## config.mk

```make
export PLATFORM = ihp-sg13g2
export DESIGN_NAME = pipeline_hazard_ctrl_flat
export DESIGN_NICKNAME = d
export VERILOG_FILES = /design/src/rtl/rv_pipe_pkg.sv /design/src/rtl/pipeline_hazard_ctrl_if.sv /design/src/rtl/branch_resolve.sv /design/src/rtl/pipeline_hazard_ctrl.sv /design/src/flat_wrapper.sv
export SDC_FILE = /design/constraint.sdc
export NUM_CORES = 1
export LEC_CHECK = 0
export ABC_AREA = 1
export BUFFER_PORTS_ARGS = -buffer_cell sg13g2_buf_2
export CORE_MARGIN = 24
export CORE_UTILIZATION = 49
export CTS_CLUSTER_SIZE = 5
export DETAILED_ROUTE_END_ITERATION = 6
export GPL_TIMING_DRIVEN = 0
export PLACE_DENSITY = 0.73
export SYNTH_ARGS = -nofsm -noshare
export SYNTH_HDL_FRONTEND = slang
export SYNTH_HIERARCHICAL = 1
export SYNTH_SLANG_ARGS = --single-unit
```

## constraint.sdc

```tcl
create_clock -name clk -period 5.3 [get_ports clk]
set_clock_uncertainty 0.15 [all_clocks]
set_input_delay 1.06 -clock clk [delete_from_list [all_inputs] [get_ports clk]]
set_output_delay 1.06 -clock clk [all_outputs]
set_load 0.01 [all_outputs]
```

## src/rtl/rv_pipe_pkg.sv

```systemverilog
// Shared types and encodings for the RISC-V pipeline hazard controller.
package rv_pipe_pkg;

  localparam int REG_W = 5;

  typedef enum logic [1:0] {
    RUN      = 2'd0,
    LU_STALL = 2'd1,
    MEM_WAIT = 2'd2
  } state_t;

  localparam logic [2:0] F3_BEQ  = 3'b000;
  localparam logic [2:0] F3_BNE  = 3'b001;
  localparam logic [2:0] F3_BLT  = 3'b100;
  localparam logic [2:0] F3_BGE  = 3'b101;
  localparam logic [2:0] F3_BLTU = 3'b110;
  localparam logic [2:0] F3_BGEU = 3'b111;

  typedef struct packed {
    logic pc_write;
    logic pc_src;
    logic ifid_write;
    logic idex_bubble;
    logic ifid_flush;
    logic idex_flush;
    logic exmem_flush;
    logic pipe_freeze;
  } ctrl_t;

endpackage

```

## src/rtl/pipeline_hazard_ctrl_if.sv

```systemverilog
// Bundle between the pipeline datapath (master) and the hazard controller (slave).
interface pipeline_hazard_ctrl_if import rv_pipe_pkg::*; #(
  parameter int CNT_W = 32
);
  logic             idex_memread;
  logic [REG_W-1:0] idex_rd;
  logic [REG_W-1:0] ifid_rs1;
  logic [REG_W-1:0] ifid_rs2;
  logic             exmem_branch;
  logic             exmem_zero;
  logic             exmem_res_lsb;
  logic [2:0]       exmem_funct3;
  // Memory handshake: an access is outstanding while exmem_memacc is high;
  // it completes in the cycle dmem_ready is high, otherwise the pipe freezes.
  logic             exmem_memacc;
  logic             dmem_ready;
  logic             pc_write;
  logic             pc_src;
  logic             ifid_write;
  logic             idex_bubble;
  logic             ifid_flush;
  logic             idex_flush;
  logic             exmem_flush;
  logic             pipe_freeze;
  logic             mem_err;
  logic [CNT_W-1:0] stall_cycles;
  state_t           state;

  modport master (
    output idex_memread, idex_rd, ifid_rs1, ifid_rs2, exmem_branch, exmem_zero,
           exmem_res_lsb, exmem_funct3, exmem_memacc, dmem_ready,
    input  pc_write, pc_src, ifid_write, idex_bubble, ifid_flush, idex_flush,
           exmem_flush, pipe_freeze, mem_err, stall_cycles, state
  );

  modport slave (
    input  idex_memread, idex_rd, ifid_rs1, ifid_rs2, exmem_branch, exmem_zero,
           exmem_res_lsb, exmem_funct3, exmem_memacc, dmem_ready,
    output pc_write, pc_src, ifid_write, idex_bubble, ifid_flush, idex_flush,
           exmem_flush, pipe_freeze, mem_err, stall_cycles, state
  );
endinterface

```

## src/rtl/branch_resolve.sv

```systemverilog
// Branch outcome from the EX/MEM stage flags and funct3.
module branch_resolve import rv_pipe_pkg::*; (
  input  logic       branch,
  input  logic       zero,
  input  logic       res_lsb,
  input  logic [2:0] funct3,
  output logic       taken
);
  logic cond;

  // res_lsb carries the SLT/SLTU result computed by the ALU for this branch.
  always_comb begin
    cond = 1'b0;
    case (funct3)
      F3_BEQ:           cond = zero;
      F3_BNE:           cond = !zero;
      F3_BLT, F3_BLTU:  cond = res_lsb;
      F3_BGE, F3_BGEU:  cond = !res_lsb;
      default:          cond = 1'b0;
    endcase
  end

  assign taken = branch && cond;
endmodule

```

## src/rtl/pipeline_hazard_ctrl.sv

```systemverilog
// Pipeline sequencing: load-use stalls, branch flushes, data-memory freeze,
// sticky memory timeout and a saturating stall-cycle counter.
module pipeline_hazard_ctrl import rv_pipe_pkg::*; #(
  parameter int LU_STALL_CYCLES = 1,
  parameter int MEM_TIMEOUT     = 255,
  parameter int CNT_W           = 32
) (
  input logic                  clk,
  input logic                  reset,
  pipeline_hazard_ctrl_if.slave bus
);
  localparam logic [2:0]  LU_RELOAD = 3'(LU_STALL_CYCLES - 1);
  localparam logic [15:0] TIMEOUT   = 16'(MEM_TIMEOUT);

  state_t           state_q, state_d;
  logic [2:0]       lu_cnt_q, lu_cnt_d;
  logic [15:0]      wait_cnt_q, wait_cnt_d, wait_inc;
  logic             mem_err_q;
  logic [CNT_W-1:0] stall_q;
  ctrl_t            ctrl;
  logic             branch_taken, lu_hazard, mem_wait;

  branch_resolve u_branch_resolve (
    .branch  (bus.exmem_branch),
    .zero    (bus.exmem_zero),
    .res_lsb (bus.exmem_res_lsb),
    .funct3  (bus.exmem_funct3),
    .taken   (branch_taken)
  );

  assign lu_hazard = bus.idex_memread && (bus.idex_rd != '0) &&
                     ((bus.idex_rd == bus.ifid_rs1) || (bus.idex_rd == bus.ifid_rs2));
  assign mem_wait  = bus.exmem_memacc && !bus.dmem_ready;
  assign wait_inc  = (wait_cnt_q == 16'hFFFF) ? wait_cnt_q : wait_cnt_q + 16'd1;

  always_comb begin
    state_d    = state_q;
    lu_cnt_d   = lu_cnt_q;
    wait_cnt_d = wait_cnt_q;
    ctrl       = '0;
    unique case (state_q)
      RUN: begin
        if (mem_wait) begin
          ctrl.pipe_freeze = 1'b1;
          wait_cnt_d       = 16'd1;
          state_d          = MEM_WAIT;
        end else if (branch_taken) begin
          ctrl.pc_src      = 1'b1;
          ctrl.pc_write    = 1'b1;
          ctrl.ifid_flush  = 1'b1;
          ctrl.idex_flush  = 1'b1;
          ctrl.exmem_flush = 1'b1;
        end else if (lu_hazard) begin
          ctrl.idex_bubble = 1'b1;
          if (LU_STALL_CYCLES > 1) begin
            lu_cnt_d = LU_RELOAD;
            state_d  = LU_STALL;
          end
        end else begin
          ctrl.pc_write   = 1'b1;
          ctrl.ifid_write = 1'b1;
        end
      end
      LU_STALL: begin
        if (mem_wait) begin
          ctrl.pipe_freeze = 1'b1;
          wait_cnt_d       = 16'd1;
          state_d          = MEM_WAIT;
        end else if (branch_taken) begin
          ctrl.pc_src      = 1'b1;
          ctrl.pc_write    = 1'b1;
          ctrl.ifid_flush  = 1'b1;
          ctrl.idex_flush  = 1'b1;
          ctrl.exmem_flush = 1'b1;
          lu_cnt_d         = 3'd0;
          state_d          = RUN;
        end else begin
          ctrl.idex_bubble = 1'b1;
          lu_cnt_d         = (lu_cnt_q != 3'd0) ? lu_cnt_q - 3'd1 : 3'd0;
          if (lu_cnt_q <= 3'd1) state_d = RUN;
        end
      end
      MEM_WAIT: begin
        if (!bus.dmem_ready) begin
          ctrl.pipe_freeze = 1'b1;
          wait_cnt_d       = wait_inc;
        end else if (lu_cnt_q != 3'd0) begin
          // Interrupted load-use stall resumes; the dependent instruction is still held.
          ctrl.idex_bubble = 1'b1;
          state_d          = LU_STALL;
        end else begin
          ctrl.pc_write   = 1'b1;
          ctrl.ifid_write = 1'b1;
          state_d         = RUN;
        end
      end
      default: state_d = RUN;
    endcase
    if (reset) ctrl = '0;
  end

  always_ff @(posedge clk or posedge reset) begin
    if (reset) begin
      state_q    <= RUN;
      lu_cnt_q   <= 3'd0;
      wait_cnt_q <= 16'd0;
      mem_err_q  <= 1'b0;
      stall_q    <= '0;
    end else begin
      state_q    <= state_d;
      lu_cnt_q   <= lu_cnt_d;
      wait_cnt_q <= wait_cnt_d;
      if (ctrl.pipe_freeze && (wait_cnt_d == TIMEOUT)) mem_err_q <= 1'b1;
      if (!ctrl.pc_write && (stall_q != '1)) stall_q <= stall_q + CNT_W'(1);
    end
  end

  assign bus.pc_write     = ctrl.pc_write;
  assign bus.pc_src       = ctrl.pc_src;
  assign bus.ifid_write   = ctrl.ifid_write;
  assign bus.idex_bubble  = ctrl.idex_bubble;
  assign bus.ifid_flush   = ctrl.ifid_flush;
  assign bus.idex_flush   = ctrl.idex_flush;
  assign bus.exmem_flush  = ctrl.exmem_flush;
  assign bus.pipe_freeze  = ctrl.pipe_freeze;
  assign bus.mem_err      = mem_err_q;
  assign bus.stall_cycles = stall_q;
  assign bus.state        = state_q;
endmodule

```

## src/flat_wrapper.sv

```systemverilog
// flat-port wrapper written by rule: the top's interface ports become plain ports
module pipeline_hazard_ctrl_flat import rv_pipe_pkg::*;
#(
  parameter int LU_STALL_CYCLES = 1,
  parameter int MEM_TIMEOUT     = 255,
  parameter int CNT_W           = 32
)
  (clk, reset, bus_idex_memread, bus_idex_rd, bus_ifid_rs1, bus_ifid_rs2, bus_exmem_branch, bus_exmem_zero, bus_exmem_res_lsb, bus_exmem_funct3, bus_exmem_memacc, bus_dmem_ready, bus_pc_write, bus_pc_src, bus_ifid_write, bus_idex_bubble, bus_ifid_flush, bus_idex_flush, bus_exmem_flush, bus_pipe_freeze, bus_mem_err, bus_stall_cycles, bus_state);
  pipeline_hazard_ctrl_if #(.CNT_W(CNT_W)) bus_i ();
  input logic clk;
  input logic reset;
  input wire logic [$bits(bus_i.idex_memread)-1:0] bus_idex_memread;
  input wire logic [$bits(bus_i.idex_rd)-1:0] bus_idex_rd;
  input wire logic [$bits(bus_i.ifid_rs1)-1:0] bus_ifid_rs1;
  input wire logic [$bits(bus_i.ifid_rs2)-1:0] bus_ifid_rs2;
  input wire logic [$bits(bus_i.exmem_branch)-1:0] bus_exmem_branch;
  input wire logic [$bits(bus_i.exmem_zero)-1:0] bus_exmem_zero;
  input wire logic [$bits(bus_i.exmem_res_lsb)-1:0] bus_exmem_res_lsb;
  input wire logic [$bits(bus_i.exmem_funct3)-1:0] bus_exmem_funct3;
  input wire logic [$bits(bus_i.exmem_memacc)-1:0] bus_exmem_memacc;
  input wire logic [$bits(bus_i.dmem_ready)-1:0] bus_dmem_ready;
  output wire logic [$bits(bus_i.pc_write)-1:0] bus_pc_write;
  output wire logic [$bits(bus_i.pc_src)-1:0] bus_pc_src;
  output wire logic [$bits(bus_i.ifid_write)-1:0] bus_ifid_write;
  output wire logic [$bits(bus_i.idex_bubble)-1:0] bus_idex_bubble;
  output wire logic [$bits(bus_i.ifid_flush)-1:0] bus_ifid_flush;
  output wire logic [$bits(bus_i.idex_flush)-1:0] bus_idex_flush;
  output wire logic [$bits(bus_i.exmem_flush)-1:0] bus_exmem_flush;
  output wire logic [$bits(bus_i.pipe_freeze)-1:0] bus_pipe_freeze;
  output wire logic [$bits(bus_i.mem_err)-1:0] bus_mem_err;
  output wire logic [$bits(bus_i.stall_cycles)-1:0] bus_stall_cycles;
  output wire logic [$bits(bus_i.state)-1:0] bus_state;
  assign bus_i.idex_memread = bus_idex_memread;
  assign bus_i.idex_rd = bus_idex_rd;
  assign bus_i.ifid_rs1 = bus_ifid_rs1;
  assign bus_i.ifid_rs2 = bus_ifid_rs2;
  assign bus_i.exmem_branch = bus_exmem_branch;
  assign bus_i.exmem_zero = bus_exmem_zero;
  assign bus_i.exmem_res_lsb = bus_exmem_res_lsb;
  assign bus_i.exmem_funct3 = bus_exmem_funct3;
  assign bus_i.exmem_memacc = bus_exmem_memacc;
  assign bus_i.dmem_ready = bus_dmem_ready;
  assign bus_pc_write = bus_i.pc_write;
  assign bus_pc_src = bus_i.pc_src;
  assign bus_ifid_write = bus_i.ifid_write;
  assign bus_idex_bubble = bus_i.idex_bubble;
  assign bus_ifid_flush = bus_i.ifid_flush;
  assign bus_idex_flush = bus_i.idex_flush;
  assign bus_exmem_flush = bus_i.exmem_flush;
  assign bus_pipe_freeze = bus_i.pipe_freeze;
  assign bus_mem_err = bus_i.mem_err;
  assign bus_stall_cycles = bus_i.stall_cycles;
  assign bus_state = bus_i.state;
  pipeline_hazard_ctrl #(.LU_STALL_CYCLES(LU_STALL_CYCLES), .MEM_TIMEOUT(MEM_TIMEOUT), .CNT_W(CNT_W)) u_core (.clk(clk), .reset(reset), .bus(bus_i));
endmodule
```

==> results.cfg, run 1 <==
[run_status]
outcome = finished clean

[sta]
finalSetupTns_ns = 0
drv_fanout = 0
finalHoldViolCount = 0
setup_viol = 0
period_share = 0.6001
whs_ns = 0.1405
max_freq_ghz = 0.3144
rsz0062_at_grt = no
worst_slack_ns = 2.119
drv_slew = 0
period_needed_ns = 3.181
tightest_slew_ns = 0.2767
slew-limit-headroom = 0.8896

[critical_path]
critPathMaxStageDelay_ns = 0.22
arrival_ns = 1.97
endpoint_kind = output port
cp_max_fo = 5
path_cells = buf_2, nor2_2, nand3_1, a21oi_1, inv_1, nor3_1, buf_1, buf_2
required_ns = 4.09
criticalPathCategory = input port to output port
r2r_slack_ns = 2.37
cp_slowest_cell = nor3_1
start_kind = input port
cp_common_cell = buf_2

[pwr]
p_leak_uw = 0.3020
ir_drop_mv = 1.550
power_density_nw_per_um2 = 169.6

[clocking]
cts.sinks = 54
htree_levels = 3
clock_latency_ns = 0.23
root_buffer = buf_4
postCtsSetupBuffers = 0
cts_resized = 0
cts_tree = built
clockBufferDepth = 2
cts_inserted_buffers = 9
holdBufCountCts = 0
clk_pin_slew_ns = 0.05

[cells_and_area]
multi_input_area_sq_um = 2468
mostFrequentLayoutCells = buf_2, inv_1, nand2_1
layout-drive-gt1-share = 0.1931
fill_cells = 606
fin_cells = 492
final_common_cell = buf_2
antenna_cells = 0
register_area_sq_um = 2645
area_growth_pct = 15.60
final_area_sq_um = 6481
nNetsFinal = 518

[synth]
synth_cell_types = 27
synth_compound_area_frac = 0.1113
synthMuxAreaShare = 0
synth_area_leaders = dfrbpq_1, nand2_1, inv_1, xnor2_1, o21ai_1
synth-simple-area-share = 0.2615
ys.flop_type = dfrbpq_1
synth_comb_area_leader = simple AND/OR/NAND/NOR gates
synth_area_sq_um = 5606
synth-xor-area-share = 0.06732
yosys_register_bits = 54
ys_warn_count = 5
synth_nets = 423
synth_top_area_frac = 0.4719
synth_top_cell_by_area = dfrbpq_1
syn_inst = 397
seq_area_frac_synth = 0.4719
avgSynthCellArea_sq_um = 14.12

[routing]
drt_pass1_iterations = 4
drc_errors = 0
drt-total-wl_mm = 11.53
drtAntennaViolNets = 0
wl_per_cell_microns = 23.43
dr.first_iter.drc_count = 193
vias = 2777
routed_via_density = 5.644

[global_routing]
antenna_found_initial = 0
grt_pass1_vias = 2853
grt_max_degree = 9
grt_pass1_wl_mm = 18.26
track_usage = 0.06709
grt.overflow.total = 0

[place]
dp.cells = 481
place_area_sq_um = 6340
dpl.hpwl_mm = 9.435
io_buffers = 68
pre_cts_ws_ns = 2.121
gp_congestion = 0.4928

[floorplanning]
die_w_microns = 155.0
io_pins = 69
nWellTaps = 0
die_h_microns = 155.0
core_area_sq_um = 10880
die_area_sq_um = 24010
initial_core_util = 0.5155
rows = 27

[hold_path]
hold_class = flip-flop to flip-flop

[run]
max-cap-violations = 0
state kept, by name (all words and copies together) (netlist names):
name                     count
u_core/lu_cnt_q              3
u_core/bus.stall_cycles     32
u_core/bus.mem_err           1
u_core/bus.state             2
u_core/wait_cnt_q           16
cells by family (layout without fill, tap and decap cells):
family                 Yosys count  count (layout)
flip-flops                      54              54
XOR/XNOR                        26              26
AND/OR/NAND/NOR                172             172
buffers and inverters           78             173
AO/OA/AOI/OAI                   67              67
final cells by class:
class,instances,area share
plain buffers,11,0.01932
clock buffers,9,0.02016
clock inverters,2,0.001680
inverters,67,0.05683
multi-input cells,265,0.3807
flip-flops and latches,54,0.4082
repair buffers,84,0.1131
path summary, 6_finish.rpt:
kind                                            startpoint                     endpoint  cells past startpoint
min in group asynchronous                            reset        u_core/wait_cnt_q[14]                      4
worst max register to register  u_core/bus.stall_cycles[0]  u_core/bus.stall_cycles[18]                     14
worst min-delay path                    u_core/bus.mem_err           u_core/bus.mem_err                      1
worst max-delay path                   bus_exmem_funct3[2]               bus_idex_flush                      8
max in group asynchronous                            reset           u_core/lu_cnt_q[2]                      5
worst min register to register          u_core/bus.mem_err           u_core/bus.mem_err                      1
where the power goes:
| group | total (uW) | internal (uW) | switching [uW] |
|---|---|---|---|
| clock network | 150 | 63.8 | 85.8 |
| registers | 708 | 661 | 46.6 |
| logic | 242 | 105 | 137 |
layer usage:
layer / wire length, microns / up-vias / GRT usage
Metal5: 0 / - / 0
Metal2: 6629 / 1227 / 0.1761
Metal1: - / 1506 / -
Metal3: 4635 / 44 / 0.1009
Metal4: 263 / 0 / 0
stage by stage:
stage,util,power (uW)
after global placement,0.5722,949.9
after global routing,0.5959,1157
after detailed placement,0.5829,962.7
final,0.5959,1099
after CTS,0.5959,1111
after floorplan,-,850.0
synth_stat cells (all sizes together) (10+ instances only):
master	instances
nand3	18
nor2	38
inv	67
o21ai	34
buf	11
dfrbpq	54
nor2b	10
xnor2	23
a21oi	28
nor3	17
nand2	62
critical path: cells and delay by family:
kind | cells | cell delay (ns)
compound gates | 1 | 0.15
buf+inv | 4 | 0.41
simple gates | 3 | 0.35
Note: power is estimated with default switching activity, not from simulation.
==> run 2: changes to the inputs <==
==> constraint.sdc (replaced) <==
create_clock -name clk -period 3.18 [get_ports clk]
set_clock_uncertainty 0.15 [all_clocks]
set_input_delay 0.636 -clock clk [delete_from_list [all_inputs] [get_ports clk]]
set_output_delay 0.636 -clock clk [all_outputs]
set_load 0.01 [all_outputs]
==> results.cfg, run 2 (synthesized netlist as in run 1, its figures left out) <==
[cells_and_area]
final_area_sq_um = 6505
fin_cells = 495
final_common_cell = buf_2
antenna_cells = 0
largest_reg_flops = 32
layout-drive-gt1-share = 0.1939
nNetsFinal = 521
final_util = 0.5981
area_growth_pct = 16.02
mostFrequentLayoutCells = buf_2, inv_1, nand2_1

[clocking]
clk_pin_slew_ns = 0.05
cts_inserted_buffers = 9
cts_tree = built
cts_resized = 0
clockBufferDepth = 2
cts.sinks = 54
clock_latency_ns = 0.23
root_buffer = buf_4
htree_levels = 3

[floorplanning]
nWellTaps = 0
core_area_sq_um = 10880
die_area_sq_um = 24010
io_pins = 69
die_w_microns = 155.0
initial_core_util = 0.5155
rows = 27
die_h_microns = 155.0

[critical_path]
cp_top_family = simple AND/OR/NAND/NOR gates
start_kind = flip-flop
cp_common_cell = nor3_2
required_ns = 3.13
criticalPathCategory = flip-flop to flip-flop
path_cells = nand2_2, nor3_2, nand4_1, buf_2, nor3_2, nand4_1, nor3_2, nand4_1, nor3_2, nand3_1, nor2b_2, nand2_1, nand2_2, buf_8, buf_1, nand2_1, o21ai_1
r2r_slack_ns = 0.35
setup.worst_path.start = u_core/bus.stall_cycles[0]
critPathMaxStageDelay_ns = 0.26
endpoint_kind = flip-flop
r2r_start = u_core/bus.stall_cycles[0]
cp.buffers_inverters = 3
r2r_end = u_core/bus.stall_cycles[1]
cp_max_fo = 8
cp_slowest_cell = nand4_1
arrival_ns = 2.78
reg2reg_depth = 17
cp.depth = 17

[routing]
drt_pass1_iterations = 4
dr.first_iter.drc_count = 189
vias = 2804
drtAntennaViolNets = 0
wl_per_cell_microns = 23.35
drt-total-wl_mm = 11.56
routed_via_density = 5.665
drc_errors = 0

[global_routing]
grt_pass1_wl_mm = 18.26
grt_max_degree = 9
grt.overflow.total = 0
grt_pass1_vias = 2853
track_usage = 0.06709
antenna_found_initial = 0

[sta]
rsz0062_at_grt = no
slew-limit-headroom = 0.8957
finalHoldViolCount = 0
setup_viol = 0
tightest_slew_ns = 0.2616
finalSetupTns_ns = 0
max_freq_ghz = 0.3534
drv_fanout = 0
period_share = 0.8899
period_needed_ns = 2.830
drv_slew = 0

[place]
dpl.hpwl_mm = 9.435
dp.cells = 481
gp_congestion = 0.4928
io_buffers = 68
place_area_sq_um = 6340

[pwr]
report.power.total_uw = 1834
ir_drop_mv = 2.584
p_leak_uw = 0.3008
power_density_nw_per_um2 = 281.9

[run_status]
outcome = finished clean

[hold_path]
hold_class = flip-flop to flip-flop
min_from = u_core/bus.mem_err
hold_path_end = u_core/bus.mem_err
whs_path_depth = 1

[run]
max-cap-violations = 0
-- run 2: changes by cell type in the layout (fill, tap and decap cells not counted) --
cell   delta
buf_1     +2
buf_2     +1
-- run 2: how the worst max path moves through the flow --
stage                                   to
5_1_grt        u_core/bus.stall_cycles[18]
3_5_place_dp   u_core/bus.stall_cycles[18]
3_3_place_gp   u_core/bus.stall_cycles[30]
4_1_cts        u_core/bus.stall_cycles[18]
2_1_floorplan           u_core/bus.mem_err
6_report        u_core/bus.stall_cycles[1]
-- run 2: cell type report --
type | count | area (sq um)
Multi-Input combinational cell | 265 | 2468
Inverter | 67 | 368.3
Clock buffer | 9 | 130.6
Fill cell | 605 | 4371
Buffer | 11 | 125.2
Timing Repair Buffer | 87 | 756.6
Clock inverter | 2 | 10.89
Sequential cell | 54 | 2645
-- run 2: repair_timing --
item,4_1_cts,5_1_grt
hold buffers,0,0
setup buffers,0,3
endpoints found under the setup margin,0,24
-- run 2: stage by stage --
| stage | setup slack [ns] | hold WS (ns) |
|---|---|---|
| after global routing | 0.05843 | 0.1597 |
| after detailed placement | 0.2711 | 0.1300 |
| after global placement | 0.5163 | 0.1239 |
| after floorplan | 0.8973 | 0.1295 |
| final | 0.3500 | 0.1405 |
| after CTS | 0.2348 | 0.1442 |
-- run 2: layer usage --
| layer | wire [microns] | global-route usage | vias to the layer above |
|---|---|---|---|
| Metal2 | 6690 | 0.1761 | 1239 |
| Metal1 | - | - | 1512 |
| Metal3 | 4631 | 0.1009 | 50 |
| Metal4 | 216 | 0 | 3 |
| Metal5 | 20 | 0 | - |
-- run 2: report_power, final --
group          switching, uW  internal [uW]  total [uW]
Sequential              77.4           1100        1180
Combinational            230            175         405
Clock                    142            106         249
==> run 3: changes to the inputs <==
--- a/config.mk
+++ b/config.mk
@@ -5,7 +5,6 @@
 export SDC_FILE = /design/constraint.sdc
 export NUM_CORES = 1
 export LEC_CHECK = 0
-export ABC_AREA = 1
 export BUFFER_PORTS_ARGS = -buffer_cell sg13g2_buf_2
 export CORE_MARGIN = 24
 export CORE_UTILIZATION = 49
@@ -17,3 +16,4 @@
 export SYNTH_HDL_FRONTEND = slang
 export SYNTH_HIERARCHICAL = 1
 export SYNTH_SLANG_ARGS = --single-unit
+export TNS_END_PERCENT = 100
==> results.cfg, run 3 <==
[run_status]
outcome = finished clean

[place]
pre_cts_ws_ns = 0.2433
gp_congestion = 0.5760
io_buffers = 68
place_area_sq_um = 6312
dpl.hpwl_mm = 9.055

[pwr]
p_clk_frac = 0.169
p_leak_uw = 0.3078
power_density_nw_per_um2 = 224.1
ir_drop_mv = 2.377
p_sw_uw = 269.3
pwr-share-seq = 0.706
power.share.combinational = 0.125
sw_frac_of_total = 0.1862
internal_power_uw = 1177

[cells_and_area]
final_common_cell = buf_2
largest_reg_flops = 32
antenna_cells = 0
mostFrequentLayoutCells = buf_2, dfrbpq_1, nand2_1
area_growth_pct = 15.83
layout-drive-gt1-share = 0.1959
nNetsFinal = 465
final_area_sq_um = 6454

[floorplanning]
nWellTaps = 0
initial_core_util = 0.5123
rows = 27
die_h_microns = 154.6
die_area_sq_um = 23910
die_w_microns = 154.6
core_area_sq_um = 10880
io_pins = 69

[synth]
synth_nets = 369
synth_area_sq_um = 5572
synthTopCellsByCount = dfrbpq_1, nand2_1, xnor2_1
synth_top_area_frac = 0.4748
synth_cell_types = 31
avgSynthCellArea_sq_um = 16.24
synth_area_leaders = dfrbpq_1, xnor2_1, nand4_1, nand3_1, nand2_1
seq_area_frac_synth = 0.4748
syn_inst = 343
ys_warn_count = 5
yosys_register_bits = 54
synth_top_cell_by_area = dfrbpq_1
yosysMostFrequentCell = dfrbpq_1
ys.flop_type = dfrbpq_1

[routing]
drt-total-wl_mm = 11.28
dr.first_iter.drc_count = 206
vias = 2732
wl_metal3_mm = 5.319
routed_via_density = 6.223
drt_pass1_iterations = 4
drtAntennaViolNets = 0
drc_errors = 0
top_layer_used = Metal4
wl_metal4_microns = 254
wl_per_cell_microns = 25.69
wl_metal2_mm = 5.703

[clocking]
cts.sinks = 54
cts_tree = built
postCtsSetupBuffers = 0
clock_latency_ns = 0.23
cts_resized = 0
root_buffer = buf_4
holdBufCountCts = 0
clockBufferDepth = 2
clk_pin_slew_ns = 0.05
cts_inserted_buffers = 9
htree_levels = 3

[sta]
drv_fanout = 0
period_needed_ns = 2.930
whs_ns = 0.1467
period_share = 0.9214
tightest_slew_ns = 0.3804
setup_viol = 0
finalHoldViolCount = 0
max_freq_ghz = 0.3413
slew-limit-headroom = 0.8483
worst_slack_ns = 0.2500
rsz0062_at_grt = no
drv_slew = 0
finalSetupTns_ns = 0

[global_routing]
track_usage = 0.06539
grt_max_degree = 9
antenna_found_initial = 0
grt.overflow.total = 0
grt_pass1_wl_mm = 17.94
grt_pass1_vias = 2800

[critical_path]
criticalPathCategory = input port to output port
cp_max_fo = 8
start_kind = input port
endpoint_kind = output port
arrival_ns = 2.14
required_ns = 2.39

[run]
max-cap-violations = 0

[hold_path]
hold_class = flip-flop to flip-flop
run 3: changes by cell type after synthesis, sizes merged, moves of 7 or more:
cell   delta
nand3     +7
xor2      +8
nor2     -12
nand4    +16
and2      +8
a21oi    -14
mux2      +9
o21ai    -20
nand2    -33
inv      -45
run 3: per-layer routing:
layer   track usage  vias up
Metal1            -     1429
Metal2       0.1607     1247
Metal5            0        -
Metal4     0.001336        0
Metal3       0.1057       56
run 3: final timing paths:
check | startpoint | end | slack (ns) | depth (start not counted)
setup / recovery | bus_exmem_funct3[2] | bus_pc_write | 0.25 | 12
hold / removal | u_core/bus.stall_cycles[25] | u_core/bus.stall_cycles[25] | 0.15 | 1
setup reg to reg | u_core/bus.state[1] | u_core/bus.mem_err | 1.24 | 10
hold reg to reg | u_core/bus.stall_cycles[25] | u_core/bus.stall_cycles[25] | 0.15 | 1
max in group asynchronous | reset | u_core/bus.stall_cycles[24] | 1.63 | 5
min in group asynchronous | reset | u_core/bus.stall_cycles[9] | 0.69 | 3
run 3: worst max-delay path, cell delays in order:
cell and delay (ns):
buf_2 0.07, nor2_2 0.07, a22oi_1 0.06, a221oi_1 0.27, inv_1 0.19, a221oi_1 0.20, o21ai_1 0.07, buf_1 0.14
buf_1 0.12, buf_1 0.17, inv_1 0.05, buf_2 0.09
run 3: power by group through the flow:
| stage | Combinational, uW | Clock [uW] | Sequential [uW] |
|---|---|---|---|
| 6_report | 181 | 245 | 1020 |
| 2_1_floorplan | 93.8 | 0 | 1040 |
| 3_5_place_dp | 184 | 0 | 1030 |
| 5_1_grt | 201 | 279 | 1030 |
| 3_3_place_gp | 173 | 0 | 1030 |
| 4_1_cts | 184 | 251 | 1020 |
run 3: per-stage QoR:
stage | utilization | std cells | total power (uW)
finish | 0.5934 | 439 | 1446
floorplan | - | 343 | 1130
global route | 0.5934 | 439 | 1506
detailed placement | 0.5804 | 428 | 1218
global placement | 0.5691 | 411 | 1208
CTS | 0.5934 | 439 | 1457
run 3: kinds of logic after synthesis:
group	synth area share
buffers and inverters	0.04005
multiplexers	0.02963
flip-flops	0.4748
AO/OA/AOI/OAI	0.07030
AND/OR/NAND/NOR	0.2862
XOR/XNOR	0.09899
run 3: area by class of cell:
cell class	instances	area [sq um]
Multi-Input combinational cell	254	2703
Fill cell	583	4422
Timing Repair Buffer	85	740.3
Sequential cell	54	2645
Clock buffer	9	130.6
Clock inverter	2	10.89
Buffer	13	103.4
Inverter	22	119.8
